<file path="src/rtl/alarm_ctrl_if.sv">
// Button/tick inputs and time/alarm display outputs of the alarm clock controller.
interface alarm_ctrl_if;
   logic       Tick1Hz;
   logic       BtnSet;
   logic       BtnAlarm;
   logic       BtnInc;
   logic       BtnStop;
   logic [4:0] Hour;
   logic [5:0] Min;
   logic [5:0] Sec;
   logic [4:0] AlHour;
   logic [5:0] AlMin;
   logic       AlarmOn;
   logic       Ringing;
   logic [2:0] State;

   modport master (
      output Tick1Hz, BtnSet, BtnAlarm, BtnInc, BtnStop,
      input  Hour, Min, Sec, AlHour, AlMin, AlarmOn, Ringing, State
   );

   modport slave (
      input  Tick1Hz, BtnSet, BtnAlarm, BtnInc, BtnStop,
      output Hour, Min, Sec, AlHour, AlMin, AlarmOn, Ringing, State
   );
endinterface

</file>
<file path="src/rtl/alarm_ctrl.sv">
// Alarm clock controller: 24h timekeeping, time/alarm setting, ring and auto-stop.
// Optional snooze state is compiled in when ALARM_SNOOZE_EN is defined.
module alarm_ctrl #(
   parameter int unsigned RING_SECS   = 60,
   parameter int unsigned SNOOZE_SECS = 300
) (
   input logic         Clk,
   input logic         Rst_n,
   alarm_ctrl_if.slave bus
);

   typedef enum logic [2:0] {
      RUN    = 3'd0,
      SET_H  = 3'd1,
      SET_M  = 3'd2,
      AL_H   = 3'd3,
      AL_M   = 3'd4,
      RING   = 3'd5,
      SNOOZE = 3'd6
   } state_t;

   if (RING_SECS < 1 || RING_SECS > 511 || SNOOZE_SECS < 1 || SNOOZE_SECS > 511) begin : g_bad_param
      $error("alarm_ctrl: RING_SECS and SNOOZE_SECS must be in 1..511");
   end

   localparam logic [8:0] RING_CNT = 9'(RING_SECS);
`ifdef ALARM_SNOOZE_EN
   localparam logic [8:0] SNOOZE_CNT = 9'(SNOOZE_SECS);
`endif

   state_t     state_q;
   logic [4:0] hour_q, al_hour_q;
   logic [5:0] min_q, sec_q, al_min_q;
   logic       al_on_q, ring_q;
   logic [8:0] sec_cnt_q;

   logic [4:0] hour_d;
   logic [5:0] min_d, sec_d;
   logic [8:0] cnt_d;
   logic       match;

   // Time as it would read after one tick; applied only when Tick1Hz is high.
   always_comb begin
      hour_d = hour_q;
      min_d  = min_q;
      sec_d  = sec_q + 6'd1;
      if (sec_q == 6'd59) begin
         sec_d = '0;
         min_d = min_q + 6'd1;
         if (min_q == 6'd59) begin
            min_d  = '0;
            hour_d = (hour_q == 5'd23) ? '0 : hour_q + 5'd1;
         end
      end
      match = al_on_q && (hour_d == al_hour_q) && (min_d == al_min_q) && (sec_d == '0);
      cnt_d = sec_cnt_q + 9'd1;
   end

   always_ff @(posedge Clk) begin
      if (!Rst_n) begin
         state_q   <= RUN;
         hour_q    <= '0;
         min_q     <= '0;
         sec_q     <= '0;
         al_hour_q <= '0;
         al_min_q  <= '0;
         al_on_q   <= 1'b0;
         ring_q    <= 1'b0;
         sec_cnt_q <= '0;
      end else begin
         // Clock keeps running everywhere except the two time-set states.
         if (bus.Tick1Hz && state_q != SET_H && state_q != SET_M) begin
            hour_q <= hour_d;
            min_q  <= min_d;
            sec_q  <= sec_d;
         end
         case (state_q)
            RUN: begin
               if (bus.Tick1Hz && match) begin
                  state_q   <= RING;
                  ring_q    <= 1'b1;
                  sec_cnt_q <= '0;
               end else if (bus.BtnSet) begin
                  state_q <= SET_H;
               end else if (bus.BtnAlarm) begin
                  state_q <= AL_H;
               end else if (bus.BtnStop) begin
                  al_on_q <= ~al_on_q;
               end
            end
            SET_H: begin
               if (bus.BtnInc) hour_q <= (hour_q == 5'd23) ? '0 : hour_q + 5'd1;
               if (bus.BtnSet) state_q <= SET_M;
            end
            SET_M: begin
               if (bus.BtnInc) min_q <= (min_q == 6'd59) ? '0 : min_q + 6'd1;
               if (bus.BtnSet) begin
                  sec_q   <= '0;
                  state_q <= RUN;
               end
            end
            AL_H: begin
               if (bus.BtnInc) al_hour_q <= (al_hour_q == 5'd23) ? '0 : al_hour_q + 5'd1;
               if (bus.BtnAlarm) state_q <= AL_M;
            end
            AL_M: begin
               if (bus.BtnInc) al_min_q <= (al_min_q == 6'd59) ? '0 : al_min_q + 6'd1;
               if (bus.BtnAlarm) begin
                  al_on_q <= 1'b1;
                  state_q <= RUN;
               end
            end
            RING: begin
               if (bus.BtnStop || (bus.Tick1Hz && cnt_d == RING_CNT)) begin
                  state_q <= RUN;
                  ring_q  <= 1'b0;
`ifdef ALARM_SNOOZE_EN
               end else if (bus.BtnInc) begin
                  state_q   <= SNOOZE;
                  ring_q    <= 1'b0;
                  sec_cnt_q <= '0;
`endif
               end else if (bus.Tick1Hz) begin
                  sec_cnt_q <= cnt_d;
               end
            end
`ifdef ALARM_SNOOZE_EN
            SNOOZE: begin
               if (bus.BtnStop) begin
                  state_q <= RUN;
               end else if (bus.Tick1Hz && cnt_d == SNOOZE_CNT) begin
                  state_q   <= RING;
                  ring_q    <= 1'b1;
                  sec_cnt_q <= '0;
               end else if (bus.Tick1Hz) begin
                  sec_cnt_q <= cnt_d;
               end
            end
`endif
            default: begin
               state_q <= RUN;
               ring_q  <= 1'b0;
            end
         endcase
      end
   end

   assign bus.Hour    = hour_q;
   assign bus.Min     = min_q;
   assign bus.Sec     = sec_q;
   assign bus.AlHour  = al_hour_q;
   assign bus.AlMin   = al_min_q;
   assign bus.AlarmOn = al_on_q;
   assign bus.Ringing = ring_q;
   assign bus.State   = state_q;

endmodule

</file>
<file path="src/flat_wrapper.sv">
// flat-port wrapper written by rule: the top's interface ports become plain ports
module alarm_ctrl_flat 
#(
   parameter int unsigned RING_SECS   = 60,
   parameter int unsigned SNOOZE_SECS = 300
)
  (Clk, Rst_n, bus_Tick1Hz, bus_BtnSet, bus_BtnAlarm, bus_BtnInc, bus_BtnStop, bus_Hour, bus_Min, bus_Sec, bus_AlHour, bus_AlMin, bus_AlarmOn, bus_Ringing, bus_State);
  alarm_ctrl_if bus_i ();
  input logic Clk;
  input logic Rst_n;
  input wire logic [$bits(bus_i.Tick1Hz)-1:0] bus_Tick1Hz;
  input wire logic [$bits(bus_i.BtnSet)-1:0] bus_BtnSet;
  input wire logic [$bits(bus_i.BtnAlarm)-1:0] bus_BtnAlarm;
  input wire logic [$bits(bus_i.BtnInc)-1:0] bus_BtnInc;
  input wire logic [$bits(bus_i.BtnStop)-1:0] bus_BtnStop;
  output wire logic [$bits(bus_i.Hour)-1:0] bus_Hour;
  output wire logic [$bits(bus_i.Min)-1:0] bus_Min;
  output wire logic [$bits(bus_i.Sec)-1:0] bus_Sec;
  output wire logic [$bits(bus_i.AlHour)-1:0] bus_AlHour;
  output wire logic [$bits(bus_i.AlMin)-1:0] bus_AlMin;
  output wire logic [$bits(bus_i.AlarmOn)-1:0] bus_AlarmOn;
  output wire logic [$bits(bus_i.Ringing)-1:0] bus_Ringing;
  output wire logic [$bits(bus_i.State)-1:0] bus_State;
  assign bus_i.Tick1Hz = bus_Tick1Hz;
  assign bus_i.BtnSet = bus_BtnSet;
  assign bus_i.BtnAlarm = bus_BtnAlarm;
  assign bus_i.BtnInc = bus_BtnInc;
  assign bus_i.BtnStop = bus_BtnStop;
  assign bus_Hour = bus_i.Hour;
  assign bus_Min = bus_i.Min;
  assign bus_Sec = bus_i.Sec;
  assign bus_AlHour = bus_i.AlHour;
  assign bus_AlMin = bus_i.AlMin;
  assign bus_AlarmOn = bus_i.AlarmOn;
  assign bus_Ringing = bus_i.Ringing;
  assign bus_State = bus_i.State;
  alarm_ctrl #(.RING_SECS(RING_SECS), .SNOOZE_SECS(SNOOZE_SECS)) u_core (.Clk(Clk), .Rst_n(Rst_n), .bus(bus_i));
endmodule
</file>
<file path="config.mk">
export PLATFORM = asap7
export DESIGN_NAME = alarm_ctrl_flat
export DESIGN_NICKNAME = d
export VERILOG_FILES = /design/src/rtl/alarm_ctrl_if.sv /design/src/rtl/alarm_ctrl.sv /design/src/flat_wrapper.sv
export SDC_FILE = /design/constraint.sdc
export NUM_CORES = 1
export LEC_CHECK = 0
export BUFFER_PORTS_ARGS = -buffer_cell BUFx2_ASAP7_75t_R
export CAP_MARGIN = 20
export CORE_ASPECT_RATIO = 0.9
export CORE_MARGIN = 2
export CORE_UTILIZATION = 49
export CORNER = TC
export DETAILED_ROUTE_END_ITERATION = 7
export HOLD_SLACK_MARGIN = 12.0
export PLACE_DENSITY_LB_ADDON = 0.2
export SYNTH_ARGS = -nofsm -noshare
export SYNTH_HDL_FRONTEND = slang
export SYNTH_SLANG_ARGS = --single-unit
export TNS_END_PERCENT = 5
</file>
<file path="constraint.sdc">
# times in ps, capacitances in fF
create_clock -name Clk -period 660 [get_ports Clk]
set_input_delay 165 -clock Clk [delete_from_list [all_inputs] [get_ports Clk]]
set_output_delay 165 -clock Clk [all_outputs]
set_load 0.5 [all_outputs]
</file>
======== Yosys cells after proc, flatten, opt, wreduce, memory -nomap -nowiden ========
Index checks and enable logic that the tools add are counted.
storage, ports and cells
  bits of input ports ..................... 7
  output and inout port bits .............. 33
  flip-flop bits (word level) ............. 42
cells by class
  equality and inequality tests ........... 28
  $add $sub $neg .......................... 6
  mux-type cells .......................... 39
  bitwise gates (word level) .............. 2
  reduce and logical (&&, ||, !) cells .... 19
operators by type and width
  cell                 number
  $mux 6               10
  $mux 5               7
  $mux 9               3
  $mux 3               8
  $ne 2x2->1 const B   10
  $add 6x1->6 const B  3
  $eq 6x6->1 const B   3
  $pmux 3 s6           1
  $pmux 9 s2           1
  $reduce_and 6->1     2
  $add 5x1->5 const B  2
  $eq 5x5->1 const B   2
  $add 9x1->9 const B  1
  $eq 9x6->1 const B   1
  $logic_and 1x1->1    7
  $mux 1               7
  $eq 3x2->1 const B   2
  $eq 3x3->1 const B   2
  $eq 6x6->1           1
  $logic_not 6->1      1
  $eq 5x5->1           1
  $ne 2x1->1 const B   2
  $ne 4x3->1 const B   1
  $reduce_and 2->1     2
  other kinds (12)     14

======== Logic depth before layout (Yosys ltp) ========
  word-level depth ........................ 11
  depth in mapped cells ................... 12
  mapped depth without buffers ............ 9

======== Worst setup path before layout ========
Ideal clock, no wire load.
  path type ............................... reg-to-reg
  from .................................... reg u_core.sec_q[3] (netlist: u_core.bus.Sec[3])
  to ...................................... reg u_core.sec_cnt_q[1]
  buffers on the path ..................... 2
  period minus slack after synthesis ...... 438.7 ps
  stages on the path, launching flop included .. 12
  setup time .............................. 17.9 ps
  arrival ................................. 420.8 ps
  path slack .............................. 221.3 ps
  data required time ...................... 642.1 ps
  cells stage by stage .................... DFFHQNx1 OR4x2 OR3x1 BUFx6f AND3x1 OR5x1 OR5x1 OR3x1 BUFx6f NAND2x1 AND4x1 OA21x2
on the way
  word-level cells in the longest chain between the ends .. 9
  elaborated cells on any way between the ends .. 14
  classes of those cells .................. add/sub: 1; eq/ne: 4; mux: 3; reduce/logical: 6
ends and longest elaborated chain
  element                                                              line               RTL
  start, declared                                                      alarm_ctrl.sv:33   logic [5:0] min_q, sec_q, al_min_q;
  start signal, assigned                                               alarm_ctrl.sv:64   sec_q <= '0;
  start signal, assigned                                               alarm_ctrl.sv:75   sec_q <= sec_d;
  start signal, assigned                                               alarm_ctrl.sv:98   sec_q <= '0;
  parallel branches: the longest is 5 deep, another holds $add 6x1->6  n/a
  $logic_and 1x1->1 *                                                  alarm_ctrl.sv:55   match = al_on_q && (hour_d == al_hour_q) && (min_d == al_min_q) && (sec_d == '0);
  $logic_and 1x1->1 *                                                  alarm_ctrl.sv:79   if (bus.Tick1Hz && match) begin
  $ne 2x1->1 (no line) *                                               n/a
  $reduce_and 4->1 (no line) *                                         n/a
  end signal, assigned                                                 alarm_ctrl.sv:124  sec_cnt_q <= cnt_d;
  end, declared                                                        alarm_ctrl.sv:35   logic [8:0] sec_cnt_q;
Every way passes the cells marked *.
A chain may end at the register's enable or synchronous reset.

======== Final worst setup path ========
Same ends and word-level chain as after synthesis.

==> reports/metrics.cfg <==
[worst_setup_path]
regToRegStartpoint=u_core.bus.Sec[3]
r2r-end=u_core.sec_cnt_q[1]
setup.worst_path.start=u_core.bus.Sec[3]
reg2reg_depth=9
worst_ep_required_time_ps=704
setup.worst_path.end_class=flop
critPathLaunchType=flop
cp-endpoint=u_core.sec_cnt_q[1]
rrSetupSlack_ps=170
crit_path_max_fanout=11
arrival_ps=534
criticalPathCategory=flop to flop

[power_and_ir_drop]
static-leakage-power_nw=46.2
vdd.ir_drop.worst_mv=2.45
power_density_nw_per_um2=4640

[timing]
tightest_slew_ps=137
rsz0062_at_grt=no
period_share=0.742
setup_ws_ps=170
finClkSkew_ps=5.27
max_freq_mhz=2040
fin_crit_ps=490
setup_tns_ps=0
hold_violations=0
slew_headroom=0.573
drv_slew=0
setup_viol=0

[clock_tree]
cts_buffers=5
clk_pin_slew_worst_paths_ps=40
clk_latency_ps=54
holdBufCountCts=0
cts_tree=done
cts.sink_count=42
ctsResizeCount=0
max-clock-path-buffers=2
cts_setup_buffers=0
htreeDepth=2
clock-root-buffer=BUFx2

[final_layout]
design_area_um2=47.5
final_cell_mix=INVx1, BUFx2, DFFHQNx1, AO21x1
drive_gt1_frac=0.341
syn_to_final_growth_pct=7.96
final_cells=466
diodes=0
nFillCells=514
final_common_cell=INVx1
fin_nets=409

[global_route]
grt_start_max_net_pins=41
grt.overflow.total=0
grt_pass1_wl_mm=1.44
first_global_vias=3041
grtUsageTotal=0.0589

[synthesis]
ys_types=32
yosysSeqAreaShare=0.279
syn-num-nets=385
yosysTopAreaCell=DFFHQNx1
yosys_warnings=1
syn_inst=378
syn_area_um2=44.0
synthTopCellsByArea=DFFHQNx1, OA21x2, AO21x1
syn_area_per_cell_um2=0.116
synth-seq-cells=42
yosysTopAreaCellShare=0.279

[worst_hold_path]
min_from=u_core.bus.Ringing
holdCritPathClass=flop to flop

[routing]
first_pass_iters=4
drt-wirelength-per-cell_um=1.90
wirelength_um=886
dr.first_iter.drc_count=70
vias=3329
viasPerCell=7.14
ant_nets=0
route.detailed.drc=0

[placed_design]
finalWeightedCongestion=0.554
portBuffers=39
placedCellCount=459
place_hpwl_um=682
place_area_um2=46.9
dpl_worst_slack_ps=175

[floorplan]
pin_count=40
die_x_um=14.0
dieArea_um2=182
die_y_um=13.0
core_area_um2=85.4
start_util=0.515
row_count=32

[job]
max-cap-violations=0

[status]
status=finished, final reports clean

-- flip-flops by register name, indices dropped and copies added (netlist names) --
signal	cells
u_core.bus.Hour	5
u_core.bus.Ringing	1
u_core.bus.State	3
u_core.bus.Sec	6
u_core.bus.AlMin	6
u_core.bus.AlHour	5
u_core.bus.AlarmOn	1
u_core.bus.Min	6
u_core.sec_cnt_q	9
-- final cells by class --
class	instances	area (um2)	share of cell area
Inverter	49	2.19	0.0461
Sequential cell	42	12.2	0.258
Multi-Input combinational cell	265	27.8	0.585
Tap cell	64	1.87	0.0393
Timing Repair Buffer	39	2.84	0.0599
Clock inverter	1	0.0729	0.00154
Clock buffer	6	0.481	0.0101
-- critical path, stage by stage (launching register included) --
cell and delay (ps):
DFFHQNx1 74, OR4x2 63, OR3x1 65, AND3x1 33, OR5x1 46, OR5x1 56
OR3x1 56, NAND2x1 28, AND4x1 33, OA21x2 22
-- power breakdown --
| group | switching, W | total, W | leakage, nW | internal [W] |
|---|---|---|---|---|
| sequential | 0.0000131 | 0.0000996 | 9.23 | 0.0000866 |
| clock | 0.0000245 | 0.0000356 | 0.554 | 0.0000112 |
| combinational | 0.0000431 | 0.0000851 | 36.4 | 0.0000420 |
-- through the flow --
step	hold WS [ps]	util	power (W)
floorplan	71.3	-	0.000176
global placement	74.0	0.550	0.000188
detailed placement	74.0	0.550	0.000189
CTS	72.7	0.556	0.000222
global route	75.6	0.556	0.000229
finish	72.7	0.556	0.000220
-- worst min path at each step --
| stage | to | slack, ps | cells past startpoint |
|---|---|---|---|
| global route | u_core.bus.Ringing | 76 | 2 |
| global placement | u_core.bus.Ringing | 74 | 2 |
| CTS | u_core.bus.Ringing | 73 | 2 |
| finish | u_core.bus.Ringing | 73 | 2 |
| floorplan | u_core.bus.Ringing | 71 | 2 |
| detailed placement | u_core.bus.Ringing | 74 | 2 |
-- per-layer routing --
layer	track usage	vias up	wire [um]
M1	-	1371	-
M2	0.149	1785	400
M3	0.109	153	397
M4	0.0195	20	76
M5	0.00906	0	12
M6	0	0	0
M7	0	-	0
-- cell families after synthesis --
logic type             Yosys count  synth area share
AND/OR/NAND/NOR                160             0.348
AO/OA/AOI/OAI                   92             0.236
buffers and inverters           71            0.0899
flip-flops                      42             0.279
XOR/XNOR                        13            0.0474
-- cell usage after synthesis --
cell type,number
XOR2x2,2
OR4x2,1
OR5x1,5
AOI21x1,4
AOI211x1,1
BUFx6f,2
OR2x2,6
OAI21x1,5
AND5x1,7
OA31x2,5
AND2x4,1
NAND2x1,22
OR3x1,24
OR4x1,10
INVx1,46
AO32x1,5
OA211x2,11
AO31x2,1
OA21x2,28
XNOR2x2,11
BUFx2,19
NOR2x1,17
INVx2,3
AND3x1,28
DFFHQNx1,42
BUFx3,1
AO21x1,30
NAND3x1,2
AO211x2,2
AND4x1,11
NOR3x1,6
AND2x2,20
Power figures use the tool's default switching activity.
